Note: the PDK is modified. The flow below ran on ASAP7 with modified .lib files, in which the cells' delays, pin capacitances and power were randomly rescaled. The results are therefore not those of the original ASAP7. The other PDK files (.lef, .gds, wire RC) are unchanged.

===== config.mk =====
export PLATFORM = asap7
export DESIGN_NAME = serial_frame_rx_flat
export DESIGN_NICKNAME = d
export VERILOG_FILES = /design/src/rtl/serial_frame_rx_pkg.sv /design/src/rtl/serial_frame_rx_if.sv /design/src/rtl/serial_frame_rx_frame_out_reg.sv /design/src/rtl/serial_frame_rx.sv /design/src/flat_wrapper.sv
export SDC_FILE = /design/constraint.sdc
export NUM_CORES = 1
export LEC_CHECK = 0
export BC_NLDM_LIB_FILES = /design/modified/asap7sc7p5t_AO_RVT_FF_nldm_211120.lib /design/modified/asap7sc7p5t_INVBUF_RVT_FF_nldm_220122.lib /design/modified/asap7sc7p5t_OA_RVT_FF_nldm_211120.lib /design/modified/asap7sc7p5t_SIMPLE_RVT_FF_nldm_211120.lib /design/modified/asap7sc7p5t_SEQ_RVT_FF_nldm_220123.lib
export BUFFER_PORTS_ARGS = -buffer_cell BUFx2_ASAP7_75t_R
export CAP_MARGIN = 25
export CELL_PAD_IN_SITES_DETAIL_PLACEMENT = 0
export CELL_PAD_IN_SITES_GLOBAL_PLACEMENT = 1
export CORE_MARGIN = 2
export CORE_UTILIZATION = 48
export CORNER = BC
export DETAILED_ROUTE_END_ITERATION = 7
export GPL_ROUTABILITY_DRIVEN = 0
export PLACE_DENSITY_LB_ADDON = 0.15
export SLEW_MARGIN = 20
export SYNTH_ARGS = -nofsm -noshare
export SYNTH_HDL_FRONTEND = slang
export SYNTH_SLANG_ARGS = --single-unit

===== constraint.sdc =====
# times in ps, capacitances in fF
create_clock -name clk -period 440 [get_ports clk]
set_input_delay 88 -clock clk [delete_from_list [all_inputs] [get_ports clk]]
set_output_delay 88 -clock clk [all_outputs]
set_load 0.5 [all_outputs]

===== src/rtl/serial_frame_rx_pkg.sv =====
// Shared types and line levels for the serial frame receiver.
package serial_frame_pkg;

  // Receiver FSM states, 2-bit encoding.
  typedef enum logic [1:0] {
    ST_IDLE   = 2'd0,
    ST_DATA   = 2'd1,
    ST_PARITY = 2'd2,
    ST_STOP   = 2'd3
  } rx_state_e;

  localparam logic IDLE_LEVEL  = 1'b1;
  localparam logic START_LEVEL = 1'b0;
  localparam logic STOP_LEVEL  = 1'b1;

endpackage : serial_frame_pkg


===== src/rtl/serial_frame_rx_if.sv =====
// Serial-in / parallel-out signal bundle for serial_frame_rx.
// master = upstream bit source + downstream consumer, slave = the receiver.
interface serial_frame_rx_if #(
  parameter int DATA_W = 4
);
  logic              bit_valid;
  logic              bit_in;
  logic [DATA_W-1:0] out_data;
  logic              out_parity_err;
  logic              out_valid;
  logic              out_ready;
  logic              frame_err;
  logic              overrun;
  logic              busy;

  modport master (
    output bit_valid, bit_in, out_ready,
    input  out_data, out_parity_err, out_valid, frame_err, overrun, busy
  );

  modport slave (
    input  bit_valid, bit_in, out_ready,
    output out_data, out_parity_err, out_valid, frame_err, overrun, busy
  );
endinterface : serial_frame_rx_if


===== src/rtl/serial_frame_rx_frame_out_reg.sv =====
// Single-entry valid/ready holding register. A completed frame is loaded
// when the register is empty or being drained this cycle; otherwise the new
// word is dropped and a one-cycle overrun pulse is raised.
module frame_out_reg #(
  parameter int DATA_W = 4
) (
  input  logic              clk,
  input  logic              reset,
  input  logic              load_i,
  input  logic [DATA_W-1:0] load_data_i,
  input  logic              load_perr_i,
  input  logic              ready_i,
  output logic [DATA_W-1:0] data_o,
  output logic              perr_o,
  output logic              valid_o,
  output logic              overrun_o
);

  logic [DATA_W-1:0] data_q, data_d;
  logic              perr_q, perr_d;
  logic              valid_q, valid_d;
  logic              overrun_q, overrun_d;

  // Next-state: load on free slot or simultaneous drain, drop on full.
  always_comb begin
    data_d    = data_q;
    perr_d    = perr_q;
    valid_d   = valid_q;
    overrun_d = 1'b0;
    if (load_i && (!valid_q || ready_i)) begin
      data_d  = load_data_i;
      perr_d  = load_perr_i;
      valid_d = 1'b1;
    end else if (load_i) begin
      overrun_d = 1'b1;
    end else if (valid_q && ready_i) begin
      valid_d = 1'b0;
    end else begin
      valid_d = valid_q;
    end
  end

  // Output register state with synchronous reset.
  always_ff @(posedge clk) begin
    if (reset) begin
      data_q    <= '0;
      perr_q    <= 1'b0;
      valid_q   <= 1'b0;
      overrun_q <= 1'b0;
    end else begin
      data_q    <= data_d;
      perr_q    <= perr_d;
      valid_q   <= valid_d;
      overrun_q <= overrun_d;
    end
  end

  assign data_o    = data_q;
  assign perr_o    = perr_q;
  assign valid_o   = valid_q;
  assign overrun_o = overrun_q;

endmodule : frame_out_reg


===== src/rtl/serial_frame_rx.sv =====
// Serial frame receiver: start bit, DATA_W data bits LSB-first, optional
// parity bit, stop bit. Deserializer and FSM live here; the completed word
// is handed to frame_out_reg for the valid/ready output stage.
module serial_frame_rx
  import serial_frame_pkg::*;
#(
  parameter int DATA_W     = 4,
  parameter int PARITY_EN  = 1,
  parameter int ODD_PARITY = 0
) (
  input logic               clk,
  input logic               reset,
  serial_frame_rx_if.slave  bus
);

  localparam int CNT_W = $clog2(DATA_W + 1);

  rx_state_e         state_q, state_d;
  logic [CNT_W-1:0]  cnt_q, cnt_d;
  logic [DATA_W-1:0] shift_q, shift_d;
  logic              par_q, par_d;
  logic              perr_q, perr_d;
  logic              frame_err_q, frame_err_d;
  logic              complete_s;

  // FSM next-state, deserializer and parity update; all hold without bit_valid.
  always_comb begin
    state_d     = state_q;
    cnt_d       = cnt_q;
    shift_d     = shift_q;
    par_d       = par_q;
    perr_d      = perr_q;
    frame_err_d = 1'b0;
    complete_s  = 1'b0;
    if (bus.bit_valid) begin
      case (state_q)
        ST_IDLE: begin
          if (bus.bit_in == START_LEVEL) begin
            state_d = ST_DATA;
            cnt_d   = '0;
            par_d   = 1'b0;
            perr_d  = 1'b0;
          end else begin
            state_d = ST_IDLE;
          end
        end
        ST_DATA: begin
          shift_d = {bus.bit_in, shift_q[DATA_W-1:1]};
          par_d   = par_q ^ bus.bit_in;
          if (cnt_q == CNT_W'(DATA_W - 1)) begin
            cnt_d   = CNT_W'(DATA_W);
            state_d = (PARITY_EN != 0) ? ST_PARITY : ST_STOP;
          end else begin
            cnt_d = cnt_q + CNT_W'(1);
          end
        end
        ST_PARITY: begin
          par_d   = par_q ^ bus.bit_in;
          perr_d  = ((par_q ^ bus.bit_in) != 1'(ODD_PARITY));
          state_d = ST_STOP;
        end
        ST_STOP: begin
          // A 0 stop bit is not reused as a start bit.
          state_d = ST_IDLE;
          if (bus.bit_in == STOP_LEVEL) begin
            complete_s = 1'b1;
          end else begin
            frame_err_d = 1'b1;
          end
        end
        default: begin
          state_d = ST_IDLE;
        end
      endcase
    end else begin
      state_d = state_q;
    end
  end

  // FSM and deserializer registers with synchronous reset.
  always_ff @(posedge clk) begin
    if (reset) begin
      state_q     <= ST_IDLE;
      cnt_q       <= '0;
      shift_q     <= '0;
      par_q       <= 1'b0;
      perr_q      <= 1'b0;
      frame_err_q <= 1'b0;
    end else begin
      state_q     <= state_d;
      cnt_q       <= cnt_d;
      shift_q     <= shift_d;
      par_q       <= par_d;
      perr_q      <= perr_d;
      frame_err_q <= frame_err_d;
    end
  end

  frame_out_reg #(
    .DATA_W (DATA_W)
  ) u_out_reg (
    .clk         (clk),
    .reset       (reset),
    .load_i      (complete_s),
    .load_data_i (shift_q),
    .load_perr_i (perr_q),
    .ready_i     (bus.out_ready),
    .data_o      (bus.out_data),
    .perr_o      (bus.out_parity_err),
    .valid_o     (bus.out_valid),
    .overrun_o   (bus.overrun)
  );

  assign bus.frame_err = frame_err_q;
  assign bus.busy      = (state_q != ST_IDLE);

endmodule : serial_frame_rx

===== src/flat_wrapper.sv =====
// flat-port wrapper written by rule: the top's interface ports become plain ports
module serial_frame_rx_flat import serial_frame_pkg::*;
#(
  parameter int DATA_W     = 4,
  parameter int PARITY_EN  = 1,
  parameter int ODD_PARITY = 0
)
  (clk, reset, bus_bit_valid, bus_bit_in, bus_out_ready, bus_out_data, bus_out_parity_err, bus_out_valid, bus_frame_err, bus_overrun, bus_busy);
  serial_frame_rx_if #(.DATA_W(DATA_W)) bus_i ();
  input logic clk;
  input logic reset;
  input wire logic [$bits(bus_i.bit_valid)-1:0] bus_bit_valid;
  input wire logic [$bits(bus_i.bit_in)-1:0] bus_bit_in;
  input wire logic [$bits(bus_i.out_ready)-1:0] bus_out_ready;
  output wire logic [$bits(bus_i.out_data)-1:0] bus_out_data;
  output wire logic [$bits(bus_i.out_parity_err)-1:0] bus_out_parity_err;
  output wire logic [$bits(bus_i.out_valid)-1:0] bus_out_valid;
  output wire logic [$bits(bus_i.frame_err)-1:0] bus_frame_err;
  output wire logic [$bits(bus_i.overrun)-1:0] bus_overrun;
  output wire logic [$bits(bus_i.busy)-1:0] bus_busy;
  assign bus_i.bit_valid = bus_bit_valid;
  assign bus_i.bit_in = bus_bit_in;
  assign bus_i.out_ready = bus_out_ready;
  assign bus_out_data = bus_i.out_data;
  assign bus_out_parity_err = bus_i.out_parity_err;
  assign bus_out_valid = bus_i.out_valid;
  assign bus_frame_err = bus_i.frame_err;
  assign bus_overrun = bus_i.overrun;
  assign bus_busy = bus_i.busy;
  serial_frame_rx #(.DATA_W(DATA_W), .PARITY_EN(PARITY_EN), .ODD_PARITY(ODD_PARITY)) u_core (.clk(clk), .reset(reset), .bus(bus_i));
endmodule

===== asap7_excerpts/config.mk =====
# From asap7/config.mk (excerpt)
# The design's config.mk overrides what is set with ?=.
export DONT_USE_CELLS          = *x1p*_ASAP7* *xp*_ASAP7*
export DONT_USE_CELLS          += SDF* ICG*
export MIN_ROUTING_LAYER       ?= M2
export MIN_CLK_ROUTING_LAYER   ?= M4
export MAX_ROUTING_LAYER       ?= M7

===== asap7_excerpts/tech.lef =====
# From asap7/lef/asap7_tech_1x_201209.lef (excerpt)
LAYER M1
  TYPE ROUTING ;
  DIRECTION VERTICAL ;
  PITCH 0.036 ;
  WIDTH 0.018 ;
END M1
LAYER M2
  TYPE ROUTING ;
  DIRECTION HORIZONTAL ;
  WIDTH 0.018 ;
  PITCH 0.045 0.036 ;
END M2
LAYER M3
  TYPE ROUTING ;
  DIRECTION VERTICAL ;
  PITCH 0.036 ;
  WIDTH 0.018 ;
END M3
LAYER M4
  TYPE ROUTING ;
  DIRECTION HORIZONTAL ;
  PITCH 0.048 ;
  WIDTH 0.024 ;
END M4
LAYER M5
  TYPE ROUTING ;
  DIRECTION VERTICAL ;
  PITCH 0.048 ;
  WIDTH 0.024 ;
END M5
LAYER M6
  TYPE ROUTING ;
  DIRECTION HORIZONTAL ;
  PITCH 0.064 ;
  WIDTH 0.032 ;
END M6
LAYER M7
  TYPE ROUTING ;
  DIRECTION VERTICAL ;
  PITCH 0.064 ;
  WIDTH 0.032 ;
  TYPE ROUTING ;
  DIRECTION VERTICAL ;
END M7
# From asap7/lef/asap7sc7p5t_28_R_1x_220121a.lef (excerpt)
SITE asap7sc7p5t
  CLASS CORE ;
  SIZE 0.054 BY 0.270 ;
END asap7sc7p5t

===== asap7_excerpts/setRC.tcl =====
# From asap7/setRC.tcl (excerpt)
# kohm/um and fF/um, for estimates until the routed wires are extracted.
set_layer_rc -layer M2 -resistance 4.62311E-02 -capacitance 1.84542E-01
set_layer_rc -layer M3 -resistance 3.63251E-02 -capacitance 1.53955E-01
set_layer_rc -layer M4 -resistance 2.03083E-02 -capacitance 1.89434E-01
set_layer_rc -layer M5 -resistance 1.93005E-02 -capacitance 1.71593E-01
set_layer_rc -layer M6 -resistance 1.18619E-02 -capacitance 1.76146E-01
set_layer_rc -layer M7 -resistance 1.25311E-02 -capacitance 1.47030E-01
set_wire_rc -signal -resistance 3.23151E-02 -capacitance 1.73323E-01
set_wire_rc -clock -resistance 5.13971E-02 -capacitance 1.44549E-01

===== asap7_excerpts/modified/cells.lib =====
/* modified .lib (not the original values) */
/* Excerpt of the modified library that the flow read. It holds, for a selection of cell families,
   the type with the most instances after synthesis of run 1. Some cells of the worst setup path
   after synthesis of run 1 are included. Some of that path's arcs have their delay table, with only
   the index points near the path's slews and loads. Further tables are examples, with their first
   few index points only. All files have the units and conditions of the first. Everything else is
   left out. */
/* /design/modified/asap7sc7p5t_AO_RVT_FF_nldm_211120.lib (modified) */
library (asap7sc7p5t_AO_RVT_FF_nldm_211120) {
  delay_model : table_lookup;
  capacitive_load_unit (1,ff);
  leakage_power_unit : "1pW";
  time_unit : "1ps";
  voltage_unit : "1V";
  nom_voltage : 0.77;
  lu_table_template (delay_template_7x7_x1) {
    variable_1 : input_net_transition;
    variable_2 : total_output_net_capacitance;
  }
  cell (AOI21x1_ASAP7_75t_R) {
    area : 0.11664;
    leakage_power () {
      value : 42.8201;
    }
    pin (Y) {
      direction : output;
      function : "(!A1 * !B) + (!A2 * !B)";
      max_capacitance : 23.04;
      timing () {
        related_pin : "A1";
        timing_sense : negative_unate;
        timing_type : combinational;
        cell_rise (delay_template_7x7_x1) {
          index_1 ("5, 10, 20");
          index_2 ("0.36, 0.72, 1.44");
          values ( \
            "5.25196, 6.16385, 7.9013", \
            "6.07935, 7.09308, 8.86063", \
            "7.21134, 8.37861, 10.4626" \
          );
        }
      }
    }
    pin (A1) {
      direction : input;
      capacitance : 0.805863;
    }
    pin (A2) {
      direction : input;
      capacitance : 0.70835;
    }
    pin (B) {
      direction : input;
      capacitance : 0.807053;
    }
  }
}
/* /design/modified/asap7sc7p5t_INVBUF_RVT_FF_nldm_220122.lib (modified) */
library (asap7sc7p5t_INVBUF_RVT_FF_nldm_211120) {
  lu_table_template (delay_template_7x7_x1) {
    variable_1 : input_net_transition;
    variable_2 : total_output_net_capacitance;
  }
  cell (BUFx2_ASAP7_75t_R) {
    area : 0.0729;
    leakage_power () {
      value : 34.7914;
    }
    pin (Y) {
      direction : output;
      function : "A";
      max_capacitance : 92.16;
    }
    pin (A) {
      direction : input;
      capacitance : 0.467404;
    }
  }
  cell (BUFx6f_ASAP7_75t_R) {
    area : 0.1458;
    pin (Y) {
      direction : output;
      function : "A";
      max_capacitance : 184.32;
      timing () {
        related_pin : "A";
        timing_sense : positive_unate;
        timing_type : combinational;
        cell_rise (delay_template_7x7_x1) {
          index_1 ("10, 20");
          index_2 ("2.88, 5.76");
          values ( \
            "11.7348, 13.2897", \
            "14.0672, 15.6401" \
          );
        }
      }
    }
    pin (A) {
      direction : input;
      capacitance : 1.07986;
    }
  }
  cell (INVx1_ASAP7_75t_R) {
    area : 0.04374;
    leakage_power () {
      value : 14.3511;
    }
    pin (Y) {
      direction : output;
      function : "!A";
      max_capacitance : 46.08;
      timing () {
        related_pin : "A";
        timing_sense : negative_unate;
        timing_type : combinational;
        cell_rise (delay_template_7x7_x1) {
          index_1 ("5, 10");
          index_2 ("0.72, 1.44");
          values ( \
            "7.20728, 9.94776", \
            "9.2583, 12.2814" \
          );
        }
      }
    }
    pin (A) {
      direction : input;
      capacitance : 0.471764;
    }
  }
}
/* /design/modified/asap7sc7p5t_OA_RVT_FF_nldm_211120.lib (modified) */
library (asap7sc7p5t_OA_RVT_FF_nldm_211120) {
  lu_table_template (delay_template_7x7_x1) {
    variable_1 : input_net_transition;
    variable_2 : total_output_net_capacitance;
  }
  power_lut_template (power_template_7x7_x1) {
    variable_1 : input_transition_time;
    variable_2 : total_output_net_capacitance;
  }
  cell (OA211x2_ASAP7_75t_R) {
    area : 0.11664;
    leakage_power () {
      value : 78.0077;
    }
    pin (Y) {
      direction : output;
      function : "(A1 * B * C) + (A2 * B * C)";
      max_capacitance : 92.16;
      timing () {
        related_pin : "A2";
        timing_sense : positive_unate;
        timing_type : combinational;
        cell_rise (delay_template_7x7_x1) {
          index_1 ("20, 40, 80");
          index_2 ("1.44, 2.88");
          values ( \
            "31.894, 35.8435", \
            "37.6855, 41.7347", \
            "45.3444, 49.444" \
          );
        }
      }
      internal_power () {
        related_pin : "C";
        when : "(!A1 * A2 * B)";
        rise_power (power_template_7x7_x1) {
          index_1 ("5, 10");
          index_2 ("1.44, 2.88");
          values ( \
            "0.229777, 0.235784", \
            "0.227647, 0.23345" \
          );
        }
      }
    }
    pin (A1) {
      direction : input;
      capacitance : 0.438344;
    }
    pin (A2) {
      direction : input;
      capacitance : 0.462039;
    }
    pin (B) {
      direction : input;
      capacitance : 0.353984;
    }
    pin (C) {
      direction : input;
      capacitance : 0.362281;
    }
  }
}
/* /design/modified/asap7sc7p5t_SIMPLE_RVT_FF_nldm_211120.lib (modified) */
library (asap7sc7p5t_SIMPLE_RVT_FF_nldm_250407) {
  lu_table_template (delay_template_7x7) {
    variable_1 : input_net_transition;
    variable_2 : total_output_net_capacitance;
  }
  power_lut_template (power_template_7x7) {
    variable_1 : input_transition_time;
    variable_2 : total_output_net_capacitance;
  }
  cell (AND3x1_ASAP7_75t_R) {
    area : 0.08748;
    cell_leakage_power : 38.6894;
    leakage_power () {
      value : 38.6894;
    }
    pin (Y) {
      direction : output;
      function : "(A * B * C)";
      max_capacitance : 46.08;
    }
    pin (A) {
      direction : input;
      capacitance : 0.614123;
    }
    pin (B) {
      direction : input;
      capacitance : 0.5757;
    }
    pin (C) {
      direction : input;
      capacitance : 0.606692;
    }
  }
  cell (AND5x2_ASAP7_75t_R) {
    area : 0.2916;
    pin (Y) {
      direction : output;
      function : "(A * B * C * D * E)";
      max_capacitance : 368.64;
      timing () {
        related_pin : "E";
        timing_sense : positive_unate;
        timing_type : combinational;
        cell_rise (delay_template_7x7) {
          index_1 ("5, 10, 20");
          index_2 ("5.76, 11.52, 23.04");
          values ( \
            "53.1324, 66.5808, 90.5127", \
            "54.342, 67.7955, 91.712", \
            "56.1661, 69.6192, 93.5509" \
          );
        }
      }
    }
    pin (A) {
      direction : input;
      capacitance : 1.02143;
    }
    pin (B) {
      direction : input;
      capacitance : 0.976284;
    }
    pin (C) {
      direction : input;
      capacitance : 1.00617;
    }
    pin (D) {
      direction : input;
      capacitance : 0.974865;
    }
    pin (E) {
      direction : input;
      capacitance : 0.963848;
    }
  }
  cell (NAND2x1_ASAP7_75t_R) {
    area : 0.08748;
    cell_leakage_power : 33.5905;
    leakage_power () {
      value : 33.5905;
    }
    pin (Y) {
      direction : output;
      function : "(!A) + (!B)";
      max_capacitance : 46.08;
      timing () {
        related_pin : "A";
        timing_sense : negative_unate;
        timing_type : combinational;
        cell_rise (delay_template_7x7) {
          index_1 ("5, 10");
          index_2 ("0.72, 1.44");
          values ( \
            "8.60798, 10.8305", \
            "10.4273, 12.6631" \
          );
        }
      }
      internal_power () {
        related_pin : "B";
        rise_power (power_template_7x7) {
          index_1 ("5, 10, 20");
          index_2 ("0.72, 1.44");
          values ( \
            "0.199424, 0.218035", \
            "0.181886, 0.198033", \
            "0.175686, 0.185346" \
          );
        }
      }
    }
    pin (A) {
      direction : input;
      capacitance : 0.733706;
    }
    pin (B) {
      direction : input;
      capacitance : 0.734774;
    }
  }
  cell (NOR2x1_ASAP7_75t_R) {
    area : 0.08748;
    cell_leakage_power : 30.7348;
    leakage_power () {
      value : 30.7348;
    }
    pin (Y) {
      direction : output;
      function : "(!A * !B)";
      max_capacitance : 46.08;
      timing () {
        related_pin : "A";
        timing_sense : negative_unate;
        timing_type : combinational;
        cell_rise (delay_template_7x7) {
          index_1 ("5, 10");
          index_2 ("0.72, 1.44, 2.88");
          values ( \
            "6.10934, 7.81028, 11.1371", \
            "7.20671, 8.96194, 12.3054" \
          );
        }
      }
    }
    pin (A) {
      direction : input;
      capacitance : 1.05676;
    }
    pin (B) {
      direction : input;
      capacitance : 1.07106;
    }
  }
  cell (OR2x2_ASAP7_75t_R) {
    area : 0.08748;
    pin (Y) {
      direction : output;
      function : "(A) + (B)";
      max_capacitance : 92.16;
      timing () {
        related_pin : "B";
        timing_sense : positive_unate;
        timing_type : combinational;
        cell_rise (delay_template_7x7) {
          index_1 ("5, 10");
          index_2 ("1.44, 2.88");
          values ( \
            "11.089, 13.0161", \
            "12.3353, 14.2587" \
          );
        }
      }
    }
    pin (A) {
      direction : input;
      capacitance : 0.453554;
    }
    pin (B) {
      direction : input;
      capacitance : 0.451913;
    }
  }
  cell (OR4x1_ASAP7_75t_R) {
    area : 0.10206;
    cell_leakage_power : 34.828;
    leakage_power () {
      value : 34.828;
    }
    pin (Y) {
      direction : output;
      function : "(A) + (B) + (C) + (D)";
      max_capacitance : 46.08;
    }
    pin (A) {
      direction : input;
      capacitance : 0.518975;
    }
    pin (B) {
      direction : input;
      capacitance : 0.48478;
    }
    pin (C) {
      direction : input;
      capacitance : 0.483744;
    }
    pin (D) {
      direction : input;
      capacitance : 0.49805;
    }
  }
  cell (XOR2x1_ASAP7_75t_R) {
    area : 0.17496;
    cell_leakage_power : 89.4706;
    leakage_power () {
      value : 89.4706;
    }
    pin (Y) {
      direction : output;
      function : "(A * !B) + (!A * B)";
      max_capacitance : 46.08;
      timing () {
        related_pin : "A";
        timing_sense : non_unate;
        timing_type : combinational;
        cell_rise (delay_template_7x7) {
          index_1 ("5, 10, 20");
          index_2 ("0.72, 1.44");
          values ( \
            "7.67895, 9.54268", \
            "8.74855, 10.6208", \
            "10.402, 12.5659" \
          );
        }
      }
    }
    pin (A) {
      direction : input;
      capacitance : 1.5134;
    }
    pin (B) {
      direction : input;
      capacitance : 1.51026;
    }
  }
}
/* /design/modified/asap7sc7p5t_SEQ_RVT_FF_nldm_220123.lib (modified) */
library (asap7sc7p5t_SEQ_RVT_FF_nldm_220123) {
  lu_table_template (delay_template_7x7) {
    variable_1 : input_net_transition;
    variable_2 : total_output_net_capacitance;
  }
  power_lut_template (passive_power_template_7x1) {
    variable_1 : input_transition_time;
  }
  cell (DFFHQNx1_ASAP7_75t_R) {
    area : 0.2916;
    leakage_power () {
      value : 73.842;
    }
    pin (QN) {
      direction : output;
      function : "IQN";
      max_capacitance : 46.08;
      timing () {
        related_pin : "CLK";
        timing_sense : non_unate;
        timing_type : rising_edge;
        cell_rise (delay_template_7x7) {
          index_1 ("5, 10, 20");
          index_2 ("0.72, 1.44, 2.88");
          values ( \
            "47.5944, 52.2915, 59.9714", \
            "49.8122, 54.4532, 62.1418", \
            "53.4273, 58.1272, 65.8057" \
          );
        }
      }
    }
    pin (CLK) {
      direction : input;
      capacitance : 0.354967;
      internal_power () {
        when : "(!D * !QN)";
        fall_power (passive_power_template_7x1) {
          index_1 ("5, 10, 20");
          values ( \
            "0.729938, 0.724046, 0.718802" \
          );
        }
      }
    }
    pin (D) {
      direction : input;
      capacitance : 0.422518;
    }
    ff (IQN,IQNN) {
      clocked_on : "CLK";
      next_state : "!D";
    }
  }
}

The following results are with the modified .lib, not the original.
* Yosys cells after proc, flatten, opt, wreduce, memory -nomap -nowiden
Index checks and enable logic that the tools add are counted. W data, S select, Z words.
Storage, ports and cells: logic and storage cells 57, input bits 5, register bits after elaboration 19
Cells by class: eq/ne operators 7, reductions and logical operators 19, bitwise gates (word level) 3, muxes and demuxes 17, add/subtract/negate cells 1
Operators with widths (count):
- $mux W1 | 10
- $reduce_bool A2 Y1 | 5
- $reduce_and A3 Y1 | 3
- $pmux W2 S4 | 1
- $mux W3 | 2
- $pmux W3 S2 | 1
- $reduce_and A2 Y1 | 3
- $eq A2 B2 Y1 const B | 2
- $ne A2 B1 Y1 const B | 2
- $pmux W1 S2 | 2
- $reduce_or A2 Y1 | 2
- $add A3 B1 Y3 const B | 1
- $eq A3 B2 Y1 const B | 1
- $reduce_or A3 Y1 | 1
- $eq A2 B1 Y1 const B | 1
- $logic_and A1 B1 Y1 | 2
- $logic_not A2 Y1 | 1
- $mux W2 | 1
- $ne A2 B2 Y1 const B | 1
- $not A1 Y1 | 2
- $logic_not A1 Y1 | 1
- $logic_or A1 B1 Y1 | 1
- $xor A1 B1 Y1 | 1

* Logic depth before layout (Yosys ltp)
Gate-level depths: netlist of run 1.
depth after elaboration 6, gate-level depth with buffers 6

* Cells and area by module
From an unflattened synthesis of run 1, not the netlist that was laid out.
Unflattened totals: cell total of the unflattened synthesis 118, area, all modules 14.478 um^2
Modules (own cells, without submodules):
- serial_frame_rx | times used 1, cells an instance 84, seq. area each 3.499 um^2, area each 10.002 um^2
- frame_out_reg | times used 1, cells an instance 34, seq. area each 2.041 um^2, area each 4.476 um^2

* Worst setup path before layout of run 1
No wires, ideal clock.
kind in2reg, from input bus_out_ready, to register u_core.u_out_reg.data_q[0] (netlist: u_core.u_out_reg.data_o[0]), arrival 200.4 ps, stages 4, buffers on the path 1, data required time 419.2 ps, path slack 218.8 ps, path through OR2x2 -> AND5x2 -> OA211x2 -> BUFx6f
On the way: cells in the longest elaborated chain, start to end 2
RTL lines:
- start, declared | RTL line flat_wrapper.sv:14 | input wire logic [$bits(bus_i.out_ready)-1:0] bus_out_ready;
- $logic_or A1 B1 Y1 | RTL line serial_frame_rx_frame_out_reg.sv:30 | if (load_i && (!valid_q || ready_i)) begin
- $logic_and A1 B1 Y1 | RTL line serial_frame_rx_frame_out_reg.sv:30
- end signal, assigned | RTL line serial_frame_rx_frame_out_reg.sv:51 | data_q <= data_d;
- end, declared | RTL line serial_frame_rx_frame_out_reg.sv:19 | logic [DATA_W-1:0] data_q, data_d;
Every way passes these cells. A chain may end at the register's enable or synchronous reset.

* Worst setup path after layout of run 1
from register u_core.state_q[0], to output bus_busy
On the way: cells in the longest elaborated chain, start to end 1
RTL lines:
- start, declared | RTL line serial_frame_rx.sv:18 | rx_state_e state_q, state_d;
- start signal, assigned | RTL line serial_frame_rx.sv:90 | state_q <= state_d;
- $reduce_bool A2 Y1 | RTL line serial_frame_rx.sv:115 | assign bus.busy = (state_q != ST_IDLE);
- end, declared | RTL line flat_wrapper.sv:20 | output wire logic [$bits(bus_i.busy)-1:0] bus_busy;
Every way passes these cells.

* Use of the excerpt's cells after synthesis of run 1
Instances and area:
- DFFHQNx1 | count 19, area 5.540 um^2
- INVx1 | count 18, area 0.787 um^2
- NAND2x1 | count 13, area 1.137 um^2
- OA211x2 | count 11, area 1.283 um^2
- BUFx2 | count 9, area 0.656 um^2
- BUFx6f | count 7, area 1.021 um^2
- OR4x1 | count 4, area 0.408 um^2
- AND3x1 | count 4, area 0.350 um^2
- AOI21x1 | count 3, area 0.350 um^2
- NOR2x1 | count 3, area 0.262 um^2
- OR2x2 | count 3, area 0.262 um^2
- AND5x2 | count 1, area 0.292 um^2
- XOR2x1 | count 1, area 0.175 um^2
- other types (8) | count 18, area 1.954 um^2
- all cells | count 114, area 14.478 um^2

* Worst setup path after synthesis of run 1, arc by arc
No wires, ideal clock.
Start of the path: kind in2reg, arrival at the input port 88.0 ps
Arcs:
- OR2x2 | arc B to Y, transitions rise to rise, input transition 0.0 ps, load 2.17 fF, cell delay 10.8 ps
- AND5x2 | arc E to Y, transitions rise to rise, input transition 8.3 ps, load 5.98 fF, cell delay 54.4 ps
- OA211x2 | arc A2 to Y, transitions rise to rise, input transition 37.5 ps, load 1.08 fF, cell delay 36.0 ps
- BUFx6f | arc A to Y, transitions rise to rise, input transition 13.3 ps, load 0.42 fF, cell delay 11.2 ps
At the end point: arrival 200.4 ps, data required time 419.2 ps, path slack 218.8 ps

The following results are with the modified .lib, not the original.
==> flow_metrics.py, run 1 <==
metrics = {
    "worst_hold_path": {
        "min_to": "u_core.u_out_reg.valid_o",
        "hp-start": "u_core.u_out_reg.valid_o",
        "holdPathStages": 2,
        "hold_class": "flip-flop to flip-flop",
    },
    "global_route": {
        "grt_pass1_wl_um": 324,
        "grt.overflow.total": 0,
        "gr-usage-all-layers_pct": 2.734,
        "grt_pass1_vias": 776,
        "grt_max_degree": 13,
    },
    "detailed_routing": {
        "drc": 0,
        "drt-initial-drc-count": 26,
        "vias_per_cell": 5.507,
        "first_pass_iters": 3,
        "dr_total_vias": 837,
        "drt-wirelength-per-cell_um": 1.283,
        "antenna_left": 0,
        "totalWireLength_um": 195,
    },
    "floorplan": {
        "dieHeight_um": 9.492,
        "dieArea_um2": 90.10,
        "pin_count": 14,
        "start_util_pct": 52.26,
        "die_w_um": 9.492,
        "core-area_um2": 27.70,
        "rows": 19,
    },
    "setup_path": {
        "crit_fanout": 9,
        "cp.required_ps": 352,
        "reg2reg_slack_ps": 230,
        "cp-start-kind": "flip-flop",
        "crit_slowest_cell": "DFFHQNx1",
        "worstPathArrival_ps": 160,
        "rr_startpoint": "u_core.state_q[0]",
        "worst-r2r-cell-count": 4,
        "path_class": "flip-flop to output pin",
        "r2r-end": "u_core.u_out_reg.data_o[2]",
        "critPathMaxStageDelay_ps": 85,
        "worstPathCellList": "NAND2x1 > BUFx2",
        "endpoint_kind": "output pin",
    },
    "clock_tree": {
        "cts_tree": "built",
        "clockBufferDepth": 2,
        "insertion_delay_ps": 28,
        "post-cts-setup-buffers": 0,
        "cts_hold_buf": 0,
        "post_cts_resized": 0,
        "cts_root_buf": "BUFx2",
        "htreeDepth": 1,
        "cts.sinks": 19,
        "clk_pin_slew_ps": 17,
        "cts-buffers-inserted": 3,
    },
    "cells_and_area": {
        "syn2layout_area_growth_pct": 2.819,
        "utilization_pct": 53.74,
        "num_antenna_cells": 0,
        "fin_area_um2": 14.89,
        "fin_nets": 120,
        "final_cells": 152,
        "drive_gt1_share_pct": 34.21,
    },
    "synthesis": {
        "synth_area_um2": 14.48,
        "synth_fa_ha_area_share_pct": 0,
        "synth_top_area_share_pct": 38.27,
        "synth_compound_area_share_pct": 17.62,
        "syn_nets": 119,
        "synthSimpleGateAreaFrac_pct": 21.75,
        "yosys.cell_types.count": 21,
        "synth_comb_area_leader": "simple AND/OR/NAND/NOR gates",
        "yosysSeqAreaShare_pct": 38.27,
        "synth_xor_area_share_pct": 2.316,
        "ys_seq_elements": 19,
        "synth_warnings": 1,
        "yosysTopAreaCell": "DFFHQNx1",
        "avgSynthCellArea_um2": 0.1270,
        "syn_inst": 114,
        "synthTopCellsByArea": "DFFHQNx1, OA211x2, NAND2x1",
    },
    "run_status": {
        "status": "finished clean",
    },
    "power": {
        "cellPowerDensity_nw_per_um2": 6784,
        "ir_worst_vdd_mv": 2.717,
        "power.leakage_nw": 4.847,
    },
    "timing": {
        "hold_viol_final": 0,
        "drv_slew": 0,
        "clock-skew-final_ps": 1.541,
        "period_needed_ps": 247.6,
        "worstMarginPinSlew_ps": 85.72,
        "setup_viol": 0,
        "slew_headroom_pct": 73.21,
        "fin_worst_hold_slack_ps": 55.28,
        "tns_ps": 0,
        "finalCritPeriodShare_pct": 56.28,
        "rsz0062_at_grt": "false",
        "fmax_mhz": 4038,
    },
    "placement": {
        "hpwl_um": 153.3,
        "placed_cell_area_um2": 14.59,
        "place_inst": 148,
        "portBuffers": 13,
    },
    "flow_run": {
        "drv_cap": 0,
    },
}
[sequential cells by signal, summed over array words and instances (netlist names)]
name                        count
u_core.u_out_reg.valid_o        1
u_core.u_out_reg.perr_o         1
u_core.u_out_reg.overrun_o      1
u_core.perr_q                   1
u_core.cnt_q                    3
u_core.shift_q                  4
u_core.state_q                  2
u_core.u_out_reg.data_o         4
u_core.par_q                    1
u_core.bus.frame_err            1
[metrics by stage]
stage	power (mW)	worst slack, ps
3_3_place_gp	0.08045	212.2
3_5_place_dp	0.08048	211.1
6_report	0.1010	192.4
2_1_floorplan	0.08031	218.8
5_1_grt	0.1040	184.7
4_1_cts	0.1016	189.6
[cell type report]
type	count	area (µm²)
timing repair buffer	13	0.9477
fill	160	12.82
clock buffer	4	0.2916
sequential	19	5.540
multi-input combinational	58	6.036
tap	38	1.108
inverter	20	0.9623
[layer usage]
metal | wire length [µm] | global-route usage, % | share of wire (%)
M5 | 11 | 1.467 | 5.6
M7 | 0 | 0 | 0
M6 | 0 | 0 | 0
M2 | 83 | 5.791 | 43
M4 | 10 | 1.178 | 5.1
M3 | 89 | 4.971 | 46
[cell usage in the layout (no fill, tap or decap)]
| cell | count |
|---|---|
| OA21x2 | 3 |
| INVx4 | 2 |
| AO21x1 | 3 |
| AOI21x1 | 3 |
| AND2x2 | 1 |
| NAND2x1 | 13 |
| XOR2x1 | 1 |
| OR3x1 | 4 |
| OA211x2 | 11 |
| XOR2x2 | 1 |
| OR2x2 | 3 |
| BUFx2 | 17 |
| DFFHQNx1 | 19 |
| NOR2x1 | 3 |
| AND3x1 | 4 |
| OR4x1 | 4 |
| AND5x2 | 1 |
| OAI21x1 | 3 |
| INVx1 | 18 |
[cell usage after synthesis, drive strengths merged]
cell type,count
OR2,3
DFFHQN,19
AO21,3
BUF,17
OA21,3
OR4,4
NOR2,3
INV,20
OAI21,3
AND2,1
AND3,4
NAND2,13
AND5,1
XOR2,2
OA211,11
AOI21,3
OR3,4
[cells by family after synthesis]
group	after synthesis
AO/OA/AOI/OAI	23
AND/OR/NAND/NOR	33
XOR/XNOR	2
flip-flops	19
buffers and inverters	37
[how the worst max path moves through the flow]
stage / slack (ps) / to / startpoint / cells past startpoint
after floorplan: 219 / u_core.u_out_reg.data_o[0] / bus_out_ready / 4
after global placement: 212 / u_core.u_out_reg.data_o[2] / bus_bit_in / 4
after detailed placement: 211 / u_core.u_out_reg.data_o[2] / bus_bit_in / 4
after CTS: 190 / bus_busy / u_core.state_q[0] / 2
after global routing: 185 / bus_busy / u_core.state_q[0] / 2
final: 192 / bus_busy / u_core.state_q[0] / 2
[report_power, final]
| part | switching (mW) | internal [mW] | total, mW |
|---|---|---|---|
| clock network | 0.0152 | 0.00777 | 0.0230 |
| registers | 0.00164 | 0.0668 | 0.0684 |
| logic | 0.00503 | 0.00452 | 0.00955 |
[critical path, delay by kind of cell (launching register included)]
kind / cells / cell delay (ps)
AND/OR/NAND/NOR: 1 / 30
flip-flops: 1 / 85
buffers and inverters: 1 / 17
Note: power is estimated with default switching activity, not from simulation.
==> run 2: changes to the inputs <==
CORE_ASPECT_RATIO = 0.5   (was default)
CORE_UTILIZATION = 40   (was 48)
clock period = 222 ps   (was 440 ps; I/O delays follow)
The following results are with the modified .lib, not the original.
==> run 2 against run 1 <==
Via count is 1.2% higher. Sequential power is 96% higher. Clock power is 140% higher. Total power is 110% higher. Clock-buffer cell count stayed put. Routed wire length is 9.7% higher. Die area is 15% higher. Critical path depth is 2 higher. Design area is 0.69% higher. Critical endpoint is now u_core.u_out_reg.data_o[0].
==> flow_metrics.py, run 2 (synthesis results as in run 1) <==
metrics = {
    "cells_and_area": {
        "syn2layout_area_growth_pct": 3.524,
        "drive_gt1_share_pct": 35.90,
        "num_antenna_cells": 0,
        "final_common_cell": "DFFHQNx1",
        "nFillCells": 196,
        "final_cell_mix": "DFFHQNx1, INVx1, BUFx2, NAND2x1, OA211x2",
        "fin_nets": 123,
    },
    "worst_hold_path": {
        "min_to": "u_core.u_out_reg.valid_o",
        "hp-start": "reset",
        "holdPathStages": 2,
        "hold_class": "input pin to flip-flop",
    },
    "timing": {
        "hold_viol_final": 0,
        "drv_slew": 0,
        "worstMarginPinSlew_ps": 62.15,
        "tns_ps": 0,
        "finalCritPeriodShare_pct": 80.95,
        "rsz0062_at_grt": "false",
        "setup_viol": 0,
        "period_needed_ps": 179.7,
        "fin_worst_hold_slack_ps": 20.02,
        "fmax_mhz": 5564,
        "clock-skew-final_ps": 1.733,
        "slew_headroom_pct": 80.58,
    },
    "clock_tree": {
        "post-cts-setup-buffers": 0,
        "htreeDepth": 1,
        "insertion_delay_ps": 29,
        "cts_root_buf": "BUFx2",
        "cts-buffers-inserted": 3,
        "clk_pin_slew_ps": 18,
        "cts.sinks": 19,
        "post_cts_resized": 0,
        "clockBufferDepth": 2,
        "cts_tree": "built",
        "cts_hold_buf": 0,
    },
    "detailed_routing": {
        "wl_m2_um": 98,
        "top_layer_used": "M5",
        "drc": 0,
        "drt-wirelength-per-cell_um": 1.456,
        "drt-initial-drc-count": 9,
        "dr_wl_m3_um": 85,
        "antenna_left": 0,
        "first_pass_iters": 4,
        "totalWireLength_um": 214,
        "vias_per_cell": 5.762,
        "dr_total_vias": 847,
        "wl_m4_um": 25,
    },
    "floorplan": {
        "rows": 15,
        "die_w_um": 12.51,
        "start_util_pct": 42.44,
        "pin_count": 14,
        "dieArea_um2": 103.2,
        "core-area_um2": 34.12,
        "dieHeight_um": 8.254,
    },
    "power": {
        "power.leakage_nw": 5.012,
        "ir_worst_vdd_mv": 1.844,
        "cellPowerDensity_nw_per_um2": 14040,
    },
    "setup_path": {
        "crit_fanout": 10,
        "worst-r2r-cell-count": 4,
        "worstPathCellList": "BUFx3 > INVx4 > AND5x2 > OA211x2",
        "endpoint_kind": "flip-flop",
        "reg2reg_slack_ps": 42,
        "cp-start-kind": "flip-flop",
        "crit_slowest_cell": "DFFHQNx1",
        "worstPathArrival_ps": 199,
        "cp.required_ps": 241,
        "r2r-end": "u_core.u_out_reg.data_o[0]",
        "rr_startpoint": "u_core.state_q[0]",
        "critPathMaxStageDelay_ps": 50,
        "path_class": "flip-flop to flip-flop",
    },
    "flow_run": {
        "drv_cap": 0,
    },
    "global_route": {
        "grt_pass1_wl_um": 369,
        "grt_pass1_vias": 808,
        "grt.overflow.total": 0,
        "gr-usage-all-layers_pct": 2.854,
        "grt_max_degree": 13,
    },
    "placement": {
        "hpwl_um": 167.3,
        "portBuffers": 13,
    },
    "run_status": {
        "status": "finished clean",
    },
}
run 2: cell count changes in the layout (fill, tap and decap cells not counted), sizes merged:
cell | previous run | this run
BUF | 17 | 20
run 2: cell type report:
cell class | count | area, µm² | area share [%]
multi-input cells | 58 | 6.036 | 40.27
clock buffers | 4 | 0.3645 | 2.432
inverters | 20 | 0.9623 | 6.420
repair buffers | 16 | 1.210 | 8.074
well taps | 30 | 0.8748 | 5.837
flip-flops and latches | 19 | 5.540 | 36.97
run 2: worst max path at each step:
stage	from	endpoint	slack [ps]	cells after the start
after floorplan	u_core.state_q[1]	u_core.u_out_reg.data_o[0]	30	5
after global placement	u_core.state_q[0]	u_core.u_out_reg.data_o[3]	36	5
after detailed placement	u_core.state_q[0]	u_core.u_out_reg.data_o[1]	34	5
after CTS	u_core.state_q[0]	u_core.u_out_reg.data_o[1]	41	4
after global routing	u_core.state_q[0]	u_core.u_out_reg.data_o[2]	32	4
final	u_core.state_q[0]	u_core.u_out_reg.data_o[0]	42	4
run 2: worst max-delay path: cells and delay by family, from the launching register on:
kind / cells / cell delay [ps]
buffers and inverters: 2 / 33
AO/OA/AOI/OAI: 1 / 36
AND/OR/NAND/NOR: 1 / 49
flip-flops: 1 / 50
run 2: power breakdown:
group	switching, mW	leakage, nW	internal (mW)	total (mW)
combinational	0.0117	3.38	0.00939	0.0211
clock	0.0335	0.104	0.0217	0.0552
sequential	0.00185	1.53	0.132	0.134
run 2: per-stage QoR:
stage	instances	cell area, µm²	setup WS, ps	util, %	power [mW]
after detailed placement	143	14.62	33.73	42.86	0.1602
after floorplan	114	14.48	29.70	-	0.1592
after global placement	143	14.62	35.98	42.86	0.1604
after global routing	147	14.99	32.45	43.93	0.2170
after CTS	147	14.99	41.02	43.93	0.2126
final	147	14.99	42.28	43.93	0.2104
run 2: per-layer routing:
layer  GRT usage (%)  up-vias
M3             4.486       34
M7                 0        -
M6                 0        0
M5            0.9728        0
M1                 -      362
M2             6.340      444
M4             2.362        7
==> run 3: changes to the inputs <==
ABC_AREA = 1   (was default)
CORE_UTILIZATION = 46   (was 40)
clock period = 183 ps   (was 222 ps; I/O delays follow)
The following results are with the modified .lib, not the original.
==> run 3 against run 2 <==
First-iteration DRC count grew 67%. Final cell count grew 6.1%. Critical path depth shrank 1. Sequential power grew 22%. Register-to-register slack lost 6 ps. Synthesized area grew 12%. Non-clock buffer count is the same. Routed wire length grew 7.0%. Sequential share of layout area shrank 5.6 points. Hold slack gained 2.6 ps. Clock-buffer cell count is the same. Core utilization grew 12 points.
==> flow_metrics.py, run 3 <==
metrics = {
    "setup_path": {
        "path_delay_family": "flip-flops",
        "path_class": "flip-flop to output pin",
        "worstPathCellList": "BUFx3 > NAND2x1 > BUFx2",
        "endpoint_kind": "output pin",
        "crit_fanout": 8,
        "worstPathArrival_ps": 132,
        "crit_slowest_cell": "DFFHQNx1",
        "crit_buf_inv": 2,
        "critPathMaxStageDelay_ps": 50,
        "cp-start-kind": "flip-flop",
        "cp.required_ps": 146,
    },
    "cells_and_area": {
        "nFillCells": 179,
        "fin_area_um2": 17.66,
        "num_antenna_cells": 0,
        "fin_nets": 134,
        "final_cells": 156,
        "drive_gt1_share_pct": 32.81,
        "final_common_cell": "INVx1",
        "syn2layout_area_growth_pct": 8.708,
        "final_cell_mix": "INVx1, DFFHQNx1, AOI21x1, BUFx2, NAND2x1",
        "utilization_pct": 56.17,
    },
    "timing": {
        "setup_viol": 0,
        "finalCritPeriodShare_pct": 92.29,
        "clock-skew-final_ps": 1.531,
        "period_needed_ps": 168.9,
        "tns_ps": 0,
        "hold_viol_final": 0,
        "slew_headroom_pct": 88.45,
        "rsz0062_at_grt": "false",
        "fmax_mhz": 5921,
        "drv_slew": 0,
        "worstMarginPinSlew_ps": 36.94,
    },
    "placement": {
        "hpwl_um": 185.2,
        "place_inst": 152,
        "portBuffers": 13,
        "placed_cell_area_um2": 17.36,
    },
    "global_route": {
        "grt_pass1_vias": 898,
        "grt_pass1_wl_um": 417,
        "gr-usage-all-layers_pct": 3.194,
        "grt.overflow.total": 0,
        "grt_max_degree": 19,
    },
    "clock_tree": {
        "clockBufferDepth": 2,
        "cts_hold_buf": 0,
        "cts.sinks": 19,
        "post-cts-setup-buffers": 0,
        "cts_tree": "built",
        "cts-buffers-inserted": 3,
        "post_cts_resized": 0,
        "htreeDepth": 1,
        "cts_root_buf": "BUFx2",
        "clk_pin_slew_ps": 17,
        "insertion_delay_ps": 28,
    },
    "floorplan": {
        "pin_count": 14,
        "dieArea_um2": 101.7,
        "dieHeight_um": 8.202,
        "start_util_pct": 51.67,
        "rows": 14,
        "core-area_um2": 31.43,
        "die_w_um": 12.40,
    },
    "power": {
        "ir_worst_vdd_mv": 2.692,
        "p_sw_mw": 0.06187,
        "pwr-share-clk_pct": 21.9,
        "power.total_mw": 0.2526,
        "intPower_mw": 0.1907,
        "power.leakage_nw": 4.853,
        "power_frac_seq_pct": 64.4,
        "comb_power_share_pct": 13.6,
        "p_sw_share_pct": 24.49,
        "cellPowerDensity_nw_per_um2": 14310,
    },
    "detailed_routing": {
        "dr_wl_m3_um": 98,
        "dr_total_vias": 894,
        "first_pass_iters": 2,
        "totalWireLength_um": 229,
        "top_layer_used": "M5",
        "drt-wirelength-per-cell_um": 1.468,
        "drc": 0,
        "vias_per_cell": 5.731,
        "antenna_left": 0,
        "wl_m2_um": 102,
        "wl_m4_um": 21,
        "drt-initial-drc-count": 15,
    },
    "synthesis": {
        "synth_most_common_cell": "INVx1",
        "async_flop_share_pct": 0,
        "yosysTopAreaCell": "DFFHQNx1",
        "synth_warnings": 1,
        "syn_inst": 114,
        "synth_top_flop_cell": "DFFHQNx1",
        "avgSynthCellArea_um2": 0.1425,
        "syn_nets": 119,
        "yosys.cell_types.count": 25,
        "synth_top_area_share_pct": 34.11,
        "synth_area_um2": 16.24,
        "ys_seq_elements": 19,
        "synth_commonest_cells": "INVx1, DFFHQNx1, AOI21x1",
        "yosysSeqAreaShare_pct": 34.11,
        "synthTopCellsByArea": "DFFHQNx1, AOI21x1, AOI211x1",
    },
    "run_status": {
        "status": "finished clean",
    },
    "flow_run": {
        "drv_cap": 0,
    },
    "worst_hold_path": {
        "hold_class": "input pin to flip-flop",
    },
}
## run 3: cell types whose count changed after synthesis, sizes merged, moves of 5 or more
cell    previous run  this run
AOI21              3        18
BUF               17         6
NOR2               3        11
INV               20        27
AO31               0         5
AOI211             0         8
OA211             11         0
## run 3: area by class of cell
type,count,area (µm²),share of cell area [%]
Tap cell,28,0.8165,4.624
Timing Repair Buffer,16,1.210,6.854
Multi-Input combinational cell,62,8.413,47.65
Sequential cell,19,5.540,31.38
Clock buffer,4,0.2916,1.652
Inverter,27,1.385,7.845
## run 3: worst paths after layout
check	startpoint	endpoint	slack, ps	depth (start not counted)
max	u_core.state_q[0]	bus_busy	14	3
min	bus_bit_valid	u_core.state_q[0]	23	3
max reg2reg	u_core.state_q[0]	u_core.par_q	36	7
min reg2reg	u_core.shift_q[1]	u_core.shift_q[0]	45	1
## run 3: routing by layer
metal	track usage, %	up-vias
M3	5.441	29
M5	0.7771	0
M1	-	387
M6	0	0
M2	7.133	464
M4	2.362	14
M7	0	-
## run 3: worst reg2reg max path, stage by stage (launching register included)
cell	delay (ps)
DFFHQNx1	52
BUFx3	23
INVx8	14
AOI21x1	14
INVx2	11
AOI21x1	9
NAND2x1	8
AOI21x1	7
## run 3: cells by family (layout without fill, tap and decap cells)
| family | Yosys count | in the layout | synth area share (%) |
|---|---|---|---|
| and+or+nand+nor | 29 | 29 | 21.45 |
| buffers and inverters | 33 | 47 | 14.09 |
| AOI/OAI and AO/OA | 32 | 32 | 29.35 |
| DFF | 19 | 19 | 34.11 |
| xor gates and xnor gates | 1 | 1 | 0.9874 |
## run 3: power groups by stage
| stage | combinational (mW) | sequential, mW | clock (mW) |
|---|---|---|---|
| global placement | 0.0347 | 0.168 | 0 |
| global route | 0.0368 | 0.162 | 0.0640 |
| finish | 0.0345 | 0.163 | 0.0554 |
| CTS | 0.0348 | 0.163 | 0.0582 |
| detailed placement | 0.0346 | 0.168 | 0 |
| floorplan | 0.0324 | 0.169 | 0 |
## run 3: stage by stage
step,hold slack [ps],setup WS (ps)
floorplan,44.84,38.95
global placement,45.97,33.79
detailed placement,46.35,33.06
CTS,21.34,13.70
global route,20.54,9.295
finish,22.60,14.11
